==> src/rtl/morse_pkg.sv <==
// Shared definitions for the Morse sequencing controller.
//   state_t        : controller FSM encoding (IDLE/LOAD/SEND)
//   LETTER_PATTERN : LSB-first mark/space pattern per letter A..H
//   LETTER_LEN     : number of symbol periods per letter pattern
package morse_pkg;

  typedef enum logic [1:0] {
    ST_IDLE = 2'd0,
    ST_LOAD = 2'd1,
    ST_SEND = 2'd2
  } state_t;

  // 1 = mark, 0 = space; dot = 1, dash = 111, intra-letter gap = 0.
  localparam logic [15:0] LETTER_PATTERN [0:7] = '{
    16'h001D,  // A
    16'h0157,  // B
    16'h05D7,  // C
    16'h0057,  // D
    16'h0001,  // E
    16'h0175,  // F
    16'h0177,  // G
    16'h0055   // H
  };

  localparam logic [3:0] LETTER_LEN [0:7] = '{
    4'd5, 4'd9, 4'd11, 4'd7, 4'd1, 4'd9, 4'd9, 4'd7
  };

endpackage

==> src/rtl/morse_tick_divider.sv <==
// Symbol-period divider.
//   clock, reset : system clock, async active-high reset
//   clear        : forces the count back to 0
//   tick         : high while the count sits at TICK_CYCLES-1
module morse_tick_divider #(
  parameter int TICK_CYCLES = 25_000_000
) (
  input  logic clock,
  input  logic reset,
  input  logic clear,
  output logic tick
);

  localparam int CW = (TICK_CYCLES > 2) ? $clog2(TICK_CYCLES) : 1;
  localparam logic [CW-1:0] LAST = CW'(TICK_CYCLES - 1);

  logic [CW-1:0] cnt;

  assign tick = (cnt == LAST);

  always_ff @(posedge clock or posedge reset) begin
    if (reset)          cnt <= '0;
    else if (clear)     cnt <= '0;
    else if (tick)      cnt <= '0;
    else                cnt <= cnt + 1'b1;
  end

endmodule

==> src/rtl/morse_controller.sv <==
// Sequencer driving a 16-bit Morse shift register: loads the selected
// letter pattern, then issues one zero-fill right shift per symbol period.
// Between shifts the register is held by reloading its own output.
//   clock, reset     : system clock, async active-high reset
//   start            : level request, rising edge starts a transmission
//   letter           : letter select 0..7 = A..H, captured on accept
//   sr_q             : shift register output (feedback)
//   sr_data          : shift register parallel data
//   sr_loadn         : 0 = load sr_data, 1 = shift
//   sr_rotate_right  : shift direction
//   sr_lsright       : zero-fill MSB on right shift
//   morse_out        : current Morse bit
//   busy             : high in LOAD and SEND
//   done             : one-cycle pulse in the final SEND cycle
module morse_controller
  import morse_pkg::*;
#(
  parameter int TICK_CYCLES = 25_000_000
) (
  input  logic        clock,
  input  logic        reset,
  input  logic        start,
  input  logic [2:0]  letter,
  input  logic [15:0] sr_q,
  output logic [15:0] sr_data,
  output logic        sr_loadn,
  output logic        sr_rotate_right,
  output logic        sr_lsright,
  output logic        morse_out,
  output logic        busy,
  output logic        done
);

  state_t      state, state_nx;
  logic        start_d;
  logic        start_rise;
  logic [2:0]  letter_q;
  logic [3:0]  bit_cnt;
  logic        tick;
  logic        div_clear;

  assign start_rise = start & ~start_d;

  // Divider only counts in SEND so every bit starts on a fresh period.
  assign div_clear = (state != ST_SEND);

  morse_tick_divider #(
    .TICK_CYCLES (TICK_CYCLES)
  ) u_div (
    .clock (clock),
    .reset (reset),
    .clear (div_clear),
    .tick  (tick)
  );

  always_ff @(posedge clock or posedge reset) begin
    if (reset) begin
      state    <= ST_IDLE;
      start_d  <= 1'b0;
      letter_q <= 3'd0;
      bit_cnt  <= 4'd0;
    end else begin
      state   <= state_nx;
      start_d <= start;
      if (state == ST_IDLE && start_rise)
        letter_q <= letter;
      if (state == ST_LOAD)
        bit_cnt <= LETTER_LEN[letter_q];
      else if (state == ST_SEND && tick)
        bit_cnt <= bit_cnt - 4'd1;
    end
  end

  always_comb begin
    state_nx        = state;
    sr_data         = sr_q;
    sr_loadn        = 1'b0;
    sr_rotate_right = 1'b0;
    sr_lsright      = 1'b0;
    morse_out       = 1'b0;
    busy            = 1'b0;
    done            = 1'b0;
    case (state)
      ST_IDLE: begin
        if (start_rise) state_nx = ST_LOAD;
      end
      ST_LOAD: begin
        busy     = 1'b1;
        sr_data  = LETTER_PATTERN[letter_q];
        state_nx = ST_SEND;
      end
      ST_SEND: begin
        busy      = 1'b1;
        morse_out = sr_q[0];
        if (tick) begin
          sr_loadn        = 1'b1;
          sr_rotate_right = 1'b1;
          sr_lsright      = 1'b1;
          // Last bit's period has elapsed: this shift empties the pattern.
          if (bit_cnt == 4'd1) begin
            done     = 1'b1;
            state_nx = ST_IDLE;
          end
        end
      end
      default: state_nx = ST_IDLE;
    endcase
  end

endmodule

==> config.mk <==
export PLATFORM = ihp-sg13g2
export DESIGN_NAME = morse_controller
export DESIGN_NICKNAME = d
export VERILOG_FILES = /design/src/rtl/morse_pkg.sv /design/src/rtl/morse_tick_divider.sv /design/src/rtl/morse_controller.sv
export SDC_FILE = /design/constraint.sdc
export NUM_CORES = 1
export LEC_CHECK = 0
export ABC_AREA = 1
export BUFFER_PORTS_ARGS = -buffer_cell sg13g2_buf_2
export CAP_MARGIN = 40
export CORE_ASPECT_RATIO = 0.75
export CORE_MARGIN = 20
export CORE_UTILIZATION = 55
export CTS_CLUSTER_SIZE = 4
export DETAILED_ROUTE_END_ITERATION = 7
export PLACE_DENSITY = 0.82
export SYNTH_ARGS = -nofsm -noshare
export SYNTH_HDL_FRONTEND = slang
export SYNTH_SLANG_ARGS = --single-unit
==> constraint.sdc <==
create_clock -name clock -period 2.3 [get_ports clock]
set_input_delay 0.23 -clock clock [delete_from_list [all_inputs] [get_ports clock]]
set_output_delay 0.23 -clock clock [all_outputs]
set_load 0.01 [all_outputs]
==> results of run 1 <==
registers in the layout (all words and copies together), names as in the netlist:
| name | cells |
|---|---|
| bit_cnt | 4 |
| letter_q | 3 |
| start_d | 1 |
| state | 2 |
| u_div.cnt | 25 |
layer usage:
| layer | vias up | track usage (%) |
|---|---|---|
| Metal5 | - | 0 |
| Metal4 | 0 | 0 |
| Metal2 | 715 | 15.55 |
| Metal3 | 32 | 10.43 |
| Metal1 | 911 | - |
final cells by class:
class	count	area share, %
clock buffer	9	3.313
clock inverter	5	0.6903
inverter	50	6.949
multi-input combinational	150	33.82
sequential	35	43.49
timing repair buffer	53	11.73
worst max path at each step:
stage | startpoint | endpoint | cells past startpoint
5_1_grt | u_div.cnt[0] | u_div.cnt[20] | 10
3_3_place_gp | u_div.cnt[0] | u_div.cnt[20] | 10
2_1_floorplan | u_div.cnt[0] | u_div.cnt[20] | 10
4_1_cts | u_div.cnt[0] | u_div.cnt[23] | 10
6_report | u_div.cnt[0] | u_div.cnt[23] | 10
3_5_place_dp | u_div.cnt[0] | u_div.cnt[23] | 10
report_power, final:
part | internal (W) | switching (W)
sequential | 0.000939 | 0.0000522
combinational | 0.000136 | 0.000225
clock | 0.000150 | 0.000141
total | 0.00122 | 0.000418
worst reg2reg max path: cells and delay by family (launching register included):
kind | cells | stage delay, ns
AO/OA/AOI/OAI | 1 | 0.07
flip-flops | 1 | 0.21
buffers and inverters | 1 | 0.09
AND/OR/NAND/NOR | 8 | 1.28
logic make-up after synthesis:
family | Yosys count | synth area share (%)
and+or+nand+nor | 115 | 29.34
xor gates and xnor gates | 2 | 0.8663
DFF | 35 | 51.16
AOI/OAI and AO/OA | 33 | 9.583
buffers and inverters | 54 | 9.042
per-stage QoR:
stage	setup slack (ns)	area [µm²]	utilization (%)	hold slack [ns]	cells
after global routing	0.2858	3943	68.35	0.08721	302
after floorplan	0.7992	3351	-	0.2602	239
after global placement	0.6451	3785	65.62	0.2722	288
final	0.5136	3943	68.35	0.1081	302
after detailed placement	0.5472	3785	65.62	0.2872	288
after CTS	0.5292	3943	68.35	0.09842	302
placed cells by master, fill, tap and decap left out:
master and count:
buf_4 9, nor2b_1 7, nand2_2 1, inv_1 54, a21o_1 3, buf_1 10
inv_2 1, nand4_1 7, nand3_1 5, nor3_2 4, xnor2_1 1, o21ai_1 17
and3_1 1, nor3_1 23, a21oi_1 11, xor2_1 1, nor4_1 1, nor2_1 38
buf_2 43, nand2b_1 2, nor2_2 1, nand2_1 23, dfrbpq_1 35, and2_1 2
a221oi_1 2
==> impl_metrics.csv, run 1 <==
group,metric,value,unit
cts,clk_latency,0.22,ns
synthesis,synth_ff_type,"dfrbpq_1",
route,drt_iter0_drc,78,
cts,cts-htree-levels,3,
critical_path,worstPathMaxFanout,6,
worst_hold_path,hp-class,"input pin to flip-flop",
timing,tightest_slew,0.2381,ns
outcome,status,"complete, no violations",
cts,cts_buffers,9,
global_routing,antenna_found_initial,0,
route,metal3_length,2627,µm
critical_path,rrSetupSlack,0.51,ns
floorplan,coreArea,5768,µm²
floorplan,die_y,107.6,µm
floorplan,ioPinCount,44,
critical_path,r2r-end,"u_div.cnt[23]",
synthesis,synth_warnings,1,
cells_and_area,area_growth,17.65,%
cells_and_area,seq_area,1715,µm²
route,dr_wl_metal4,114,µm
route,dr.max_layer_used,"Metal4",
job,max-cap-violations,0,
timing,fin_skew,0.007846,ns
placement,dp_hpwl,4942,µm
cells_and_area,multi_input_area,1334,µm²
synthesis,post-synth-top-count-cell,"inv_1",
cts,ctsHoldBuffers,0,
cts,clk_pin_slew,0.04,ns
critical_path,startpoint_type,"flip-flop",
timing,drv_fanout,0,
synthesis,yosysTopAreaCellShare,51.16,%
timing,finalHoldViolCount,0,
critical_path,cpMostUsedCell,"nor3_2",
route,metal2_length,3300,µm
critical_path,reg2reg_depth,10,
timing,max-slew-margin-rel,90.50,%
critical_path,critPathRequiredTime,2.39,ns
cts,cts_resized,0,
global_routing,grt_max_degree,9,
synthesis,synth_top_area_cell,"dfrbpq_1",
route,routedWlPerCell,20.01,µm
floorplan,rows,17,
cts,cts_setup_buffers,0,
timing,fmax,0.5598,GHz
critical_path,end_kind,"flip-flop",
timing,slew_viol_final,0,
synthesis,synthCells,239,
cts,clock-root-buffer,"buf_4",
critical_path,cp_cell_sequence,"nand3_1 > nor3_2 > nand4_1 > nor3_2 > nand4_1 > nor3_2 > inv_2 > nor2_2 > nand2_2 > a21oi_1",
worst_hold_path,hold_path_startpoint,"start",
power,max-vdd-ir-drop,0.003977,V
synthesis,synth_area_leaders,"dfrbpq_1 (51%), nor2_1 (8.2%), inv_1 (8.0%)",
synthesis,syn_nets,261,
critical_path,rr_startpoint,"u_div.cnt[0]",
critical_path,arrival,1.88,ns
synthesis,ys_types,23,
route,detailroute.via_count,1658,
timing,tns,0,ns
power,pwr_density_cell,416.7,nW/µm²
timing,finalSetupViolations,0,
global_routing,grt_pass1_wl,9763,µm
critical_path,worst-path-buf-inv,1,
timing,min_period,1.786,ns
route,ant_nets,0,
placement,io_buffers,43,
cts,clock_sinks,35,
global_routing,grt_remaining_overflow,0,
timing,period_share,77.67,%
route,drtPass1Iterations,4,
cells_and_area,n_fill_cell,302,
synthesis,synth_common_cells,"inv_1 (49), nor2_1 (38), dfrbpq_1 (35)",
power,finalPower,0.001643,W
critical_path,critPathSlowestCell,"nor3_2",
synthesis,synth_area,3351,µm²
floorplan,initial_core_util,58.10,%
global_routing,grt_pass1_vias,1720,
route,wl,6042,µm
critical_path,cp_top_family,"simple AND/OR/NAND/NOR gates",
synthesis,synth_area_per_cell,14.02,µm²
floorplan,tap_cells,0,
synthesis,ys_seq_elements,35,
route,viasPerCell,5.490,
global_routing,grt_use_total,6.286,%
cts,cts_tree,"built",
floorplan,fp.dieW,130.1,µm
worst_hold_path,min_to,"start_d",
power,leakage,130.2,nW
cts,clock_path_buffers,2,
placement,gp_congestion,0.5018,
critical_path,criticalPathCategory,"flip-flop to flip-flop",
worst_hold_path,hold_depth,1,
synthesis,ys_seq_area_share,51.16,%
critical_path,cpPeakStageDelay,0.24,ns
route,drc_errors,0,
cells_and_area,drive_gt1_share,19.54,%
cells_and_area,fin_nets,321,
cells_and_area,num_antenna_cells,0,
floorplan,fp.dieArea,14000,µm²
timing,rsz0062_at_grt,"false",
Note: power is estimated with default switching activity, not from simulation.
==> inputs of run 2 (changes only) <==
--- a/config.mk
+++ b/config.mk
@@ -10,10 +10,10 @@
 export CAP_MARGIN = 40
 export CORE_ASPECT_RATIO = 0.75
 export CORE_MARGIN = 20
-export CORE_UTILIZATION = 55
+export CORE_UTILIZATION = 49
 export CTS_CLUSTER_SIZE = 4
 export DETAILED_ROUTE_END_ITERATION = 7
-export PLACE_DENSITY = 0.82
+export PLACE_DENSITY = 0.77
 export SYNTH_ARGS = -nofsm -noshare
 export SYNTH_HDL_FRONTEND = slang
 export SYNTH_SLANG_ARGS = --single-unit
==> constraint.sdc (replaced) <==
create_clock -name clock -period 1.6 [get_ports clock]
set_input_delay 0.16 -clock clock [delete_from_list [all_inputs] [get_ports clock]]
set_output_delay 0.16 -clock clock [all_outputs]
set_load 0.01 [all_outputs]
==> run 2 against run 1 <==
Critical path depth is the same. Combinational power grew 58%. Sequential power grew 44%. Design area grew 7.1%. Largest power group unchanged. Clock power grew 41%. Clock-buffer cell count is the same. Hold slack lost 0.071 ns. Utilization shrank 3.0 points. The flow now finishes with violations (setup timing). Clock skew shrank 0.0036 ns. Maximum frequency grew 7.4%. First-iteration DRC count shrank 10%.
==> impl_metrics.csv, run 2 (same netlist as run 1, synthesis figures left out) <==
group,metric,value,unit
outcome,status,"finished with violations",
outcome,violations,"setup timing",
cells_and_area,largest_reg_flops,25,
cells_and_area,fin_nets,346,
critical_path,critPathSlowestCell,"nand4_1",
placement,gp_congestion,0.4531,
cts,clk_pin_slew,0.04,ns
cells_and_area,drive_gt1_share,26.30,%
critical_path,cpMostUsedCell,"nor3_2",
global_routing,grt_remaining_overflow,0,
power,leakage,153.1,nW
placement,io_buffers,43,
critical_path,cp-startpoint,"u_div.cnt[2]",
critical_path,cpPeakStageDelay,0.21,ns
cells_and_area,final_common_cell,"inv_1",
cts,cts_buffers,9,
placement,dp_hpwl,5186,µm
cells_and_area,top_register,"u_div.cnt",
cells_and_area,multi_input_area,1412,µm²
power,pwr_density_cell,569.9,nW/µm²
route,drtPass1Iterations,4,
route,viasPerCell,5.581,
cells_and_area,num_antenna_cells,0,
critical_path,rr_startpoint,"u_div.cnt[2]",
timing,min_period,1.664,ns
cells_and_area,top_regs,"u_div.cnt x25, bit_cnt x4, letter_q x3",
cts,clock_sinks,35,
global_routing,grt_pass1_vias,1804,
timing,finalSetupViolations,7,
critical_path,startpoint_type,"flip-flop",
cts,clock-root-buffer,"buf_4",
critical_path,worstPathMaxFanout,5,
floorplan,fp.dieW,135.5,µm
floorplan,rows,18,
cells_and_area,area_growth,26.04,%
route,routedWlPerCell,20.81,µm
route,ant_nets,0,
timing,drv_fanout,0,
global_routing,antenna_found_initial,0,
route,detailroute.via_count,1825,
critical_path,cp_top_family,"simple AND/OR/NAND/NOR gates",
route,wl,6806,µm
critical_path,critPathRequiredTime,1.69,ns
cts,clock_path_buffers,2,
cells_and_area,seq_area,1724,µm²
cts,clk_latency,0.22,ns
power,max-vdd-ir-drop,0.005935,V
floorplan,coreArea,6467,µm²
cells_and_area,n_fill_cell,369,
route,drt_iter0_drc,70,
cts,cts-htree-levels,3,
timing,fmax,0.6009,GHz
job,max-cap-violations,0,
floorplan,initial_core_util,51.82,%
timing,max-slew-margin-rel,90.65,%
floorplan,die_y,111.6,µm
cts,cts_tree,"built",
timing,finalHoldViolCount,0,
cells_and_area,fin_util,65.32,%
timing,rsz0062_at_grt,"true",
worst_hold_path,hp-class,"input pin to flip-flop",
global_routing,grt_max_degree,9,
floorplan,tap_cells,0,
global_routing,grt_pass1_wl,10400,µm
timing,tightest_slew,0.2345,ns
timing,fin_skew,0.004235,ns
worst_hold_path,hold_path_startpoint,"start",
floorplan,ioPinCount,44,
cells_and_area,layout_common_cells,"inv_1 (50), buf_2 (46), nor2_1 (32), buf_1 (32), dfrbpq_1 (30)",
floorplan,fp.dieArea,15120,µm²
timing,worst_slack,-0.06411,ns
timing,slew_viol_final,0,
route,drc_errors,0,
critical_path,criticalPathCategory,"flip-flop to flip-flop",
cells_and_area,final_area,4224,µm²
timing,period_share,104.0,%
timing,hold_ws,0.03672,ns
global_routing,grt_use_total,6.179,%
placement,dpl_worst_slack,0.02257,ns
critical_path,arrival,1.76,ns
placement,postPlaceCellArea,3845,µm²
critical_path,end_kind,"flip-flop",
critical_path,worst-path-buf-inv,1,
critical_path,cp_cell_sequence,"nand3_1 > nor3_2 > nand4_1 > nor3_2 > nand4_1 > nor3_2 > inv_2 > nor2_2 > nand2_1 > a21oi_1",
[run 2: cell count changes in the layout (fill, tap and decap cells not counted), sizes merged]
cell / before / now
buf: 62 / 87
[run 2: per-stage QoR]
step	total power [W]	cells	TNS [ns]
after global routing	0.002538	327	-1.393
after floorplan	0.001741	239	0
final	0.002407	327	-0.2592
after global placement	0.001948	296	0
after CTS	0.002370	311	0
after detailed placement	0.001963	296	0
[run 2: power by group]
group	total, W	switching [W]	internal, W
combinational	0.000571	0.000353	0.000217
sequential	0.00143	0.0000734	0.00135
clock	0.000409	0.000194	0.000215
total	0.00241	0.000621	0.00179
[run 2: repair_timing]
action / in CTS / in global routing
hold buffers: 0 / 0
cloned: 0 / 0
setup endpoints to repair: 1 / 24
gates resized for setup: 0 / 26
pin swaps: 1 / 17
setup buffers: 1 / 17
[run 2: worst paths after layout]
kind                            endpoint  slack, ns  cells after the start
min in group asynchronous   u_div.cnt[8]       0.24                      2
max reg2reg                u_div.cnt[20]      -0.06                     10
min                              start_d       0.04                      1
max                        u_div.cnt[20]      -0.06                     10
min reg2reg                u_div.cnt[24]       0.31                      2
max in group asynchronous     bit_cnt[2]       0.91                      4
[run 2: final cells by class]
cell class / instances / area share (%)
sequential: 35 / 40.81
multi-input combinational: 150 / 33.42
timing repair buffer: 78 / 15.38
inverter: 50 / 6.658
clock buffer: 9 / 3.093
clock inverter: 5 / 0.6443
[run 2: layer usage]
layer	vias up	global-route usage, %	wire [µm]
Metal3	24	10.13	2725
Metal1	967	-	-
Metal2	834	15.15	3954
Metal5	-	0	0
Metal4	0	0	126
==> inputs of run 3 (changes only) <==
--- a/config.mk
+++ b/config.mk
@@ -6,11 +6,13 @@
 export NUM_CORES = 1
 export LEC_CHECK = 0
 export ABC_AREA = 1
+export ABC_CLOCK_PERIOD_IN_PS = 1600
 export BUFFER_PORTS_ARGS = -buffer_cell sg13g2_buf_2
 export CAP_MARGIN = 40
-export CORE_ASPECT_RATIO = 0.75
+export CORE_ASPECT_RATIO = 0.6
 export CORE_MARGIN = 20
 export CORE_UTILIZATION = 49
+export CTS_CLUSTER_DIAMETER = 60
 export CTS_CLUSTER_SIZE = 4
 export DETAILED_ROUTE_END_ITERATION = 7
 export PLACE_DENSITY = 0.77
==> run 3 against run 2 <==
The run still ends with setup timing unresolved. Largest power group unchanged. Flip-flop and latch count unchanged. Combinational power up 0.9%. Clock skew up 0.0019 ns. Critical endpoint is now u_div.cnt[22]. Hold slack worse by 0.0063 ns. Die area up 0.99%. Maximum frequency down 2.9%. Via count up 6.6%.
==> impl_metrics.csv, run 3 (same netlist as run 1, synthesis figures left out) <==
group,metric,value,unit
cts,clk_pin_slew,0.04,ns
outcome,status,"finished with violations",
cells_and_area,layout_common_cells,"buf_2 (50), inv_1 (44), buf_1 (37)",
cts,cts_buffers,9,
job,max-cap-violations,0,
route,drc_errors,0,
cts,ctsHoldBuffers,0,
cts,clk_latency,0.23,ns
route,detailroute.via_count,1945,
cts,clock_sinks,35,
floorplan,fp.dieW,146.8,µm
power,max-vdd-ir-drop,0.006402,V
global_routing,grt_use_total,6.389,%
route,routedWlPerCell,23.25,µm
timing,worst_slack,-0.1140,ns
global_routing,grt_max_degree,9,
timing,fmax,0.5834,GHz
cells_and_area,area_growth,29.40,%
cells_and_area,drive_gt1_share,30.36,%
timing,period_share,107.1,%
power,leakage,155.9,nW
floorplan,fp.dieArea,15270,µm²
cells_and_area,fin_util,67.29,%
route,wl,7812,µm
timing,fin_skew,0.006088,ns
cells_and_area,top_regs,"u_div.cnt x25, bit_cnt x4, letter_q x3",
floorplan,die_y,104.1,µm
floorplan,initial_core_util,52.00,%
global_routing,grt_pass1_vias,1877,
cells_and_area,fin_nets,355,
critical_path,startpoint_type,"flip-flop",
route,drt_iter0_drc,91,
placement,io_buffers,43,
timing,finalSetupViolations,11,
floorplan,coreArea,6445,µm²
cts,cts-htree-levels,3,
critical_path,end_kind,"flip-flop",
global_routing,antenna_found_initial,0,
timing,tns,-0.7487,ns
cts,clock_path_buffers,2,
cts,cts_tree,"built",
placement,place_inst,295,
global_routing,grt_pass1_wl,11080,µm
floorplan,tap_cells,0,
cells_and_area,largest_reg_flops,25,
critical_path,critPathRequiredTime,1.70,ns
route,viasPerCell,5.789,
power,pwr_density_cell,560.8,nW/µm²
timing,tightest_slew,0.2395,ns
timing,rsz0062_at_grt,"true",
placement,dp_hpwl,5499,µm
cells_and_area,top_register,"u_div.cnt",
placement,gp_congestion,0.4791,
critical_path,criticalPathCategory,"flip-flop to flip-flop",
route,drtPass1Iterations,4,
cells_and_area,fin_cells,336,
timing,slew_viol_final,0,
timing,finalHoldViolCount,0,
worst_hold_path,hp-class,"input pin to flip-flop",
critical_path,worstPathMaxFanout,4,
timing,drv_fanout,0,
outcome,violations,"setup timing",
floorplan,ioPinCount,44,
timing,max-slew-margin-rel,90.45,%
cells_and_area,final_common_cell,"buf_2",
global_routing,grt_remaining_overflow,0,
cells_and_area,n_fill_cell,313,
cells_and_area,num_antenna_cells,0,
floorplan,rows,16,
route,ant_nets,0,
critical_path,arrival,1.81,ns
timing,min_period,1.714,ns
cts,clock-root-buffer,"buf_4",
## run 3: stage by stage
step / power [W] / setup slack, ns / area (µm²) / hold slack [ns]
3_3_place_gp: 0.001959 / 0.06730 / 3839 / 0.2594
6_report: 0.002432 / -0.1140 / 4336 / 0.03042
2_1_floorplan: 0.001741 / 0.09917 / 3351 / 0.1922
5_1_grt: 0.002553 / -0.2355 / 4336 / 0.006477
3_5_place_dp: 0.001966 / 0.009090 / 3839 / 0.2599
4_1_cts: 0.002385 / 0.02728 / 4041 / 0.02667
## run 3: layout make-up
| cell class | count | area [µm²] | area share (%) |
|---|---|---|---|
| repair buffers | 87 | 722.1 | 16.65 |
| clock inverters | 5 | 27.22 | 0.6276 |
| multi-input cells | 150 | 1430 | 32.97 |
| clock buffers | 9 | 130.6 | 3.013 |
| flip-flops and latches | 35 | 1727 | 39.83 |
| inverters | 50 | 299.4 | 6.904 |
## run 3: power breakdown
| group | internal (W) | switching, W | total [W] |
|---|---|---|---|
| Combinational | 0.000212 | 0.000364 | 0.000576 |
| Clock | 0.000215 | 0.000209 | 0.000424 |
| Sequential | 0.00135 | 0.0000780 | 0.00143 |
| Total | 0.00178 | 0.000651 | 0.00243 |
## run 3: path summary, 6_finish.rpt
kind	from	to	slack, ns	cells after the start
min reg2reg	bit_cnt[2]	bit_cnt[2]	0.31	2
max	u_div.cnt[0]	u_div.cnt[22]	-0.11	12
max reg2reg	u_div.cnt[0]	u_div.cnt[22]	-0.11	12
max in group asynchronous	reset	u_div.cnt[3]	0.93	4
min	start	start_d	0.03	1
min in group asynchronous	reset	u_div.cnt[12]	0.25	2
## run 3: timing repair
action,CTS,global route
pin swaps,3,15
setup buffers,6,21
setup endpoints to repair,2,24
resized for setup,0,41
cloned,0,0
## run 3: per-layer routing
layer,routed length (µm),part of all wire (%),GRT usage [%],vias to the layer above
Metal4,417,5.3,0,0
Metal1,-,-,-,983
Metal3,3343,43,11.02,68
Metal5,0,0,0,-
Metal2,4051,52,15.04,894
## run 3: worst max-delay path: stages (launching register included)
cell and delay (ns):
dfrbpq_2 0.20, nand3_1 0.12, nor3_2 0.11, nand4_1 0.22, nor3_2 0.19, nand4_1 0.14, buf_2 0.12, nor3_2 0.09
buf_2 0.12, inv_4 0.04, nor3_2 0.12, nor2_2 0.05, nor2_1 0.06
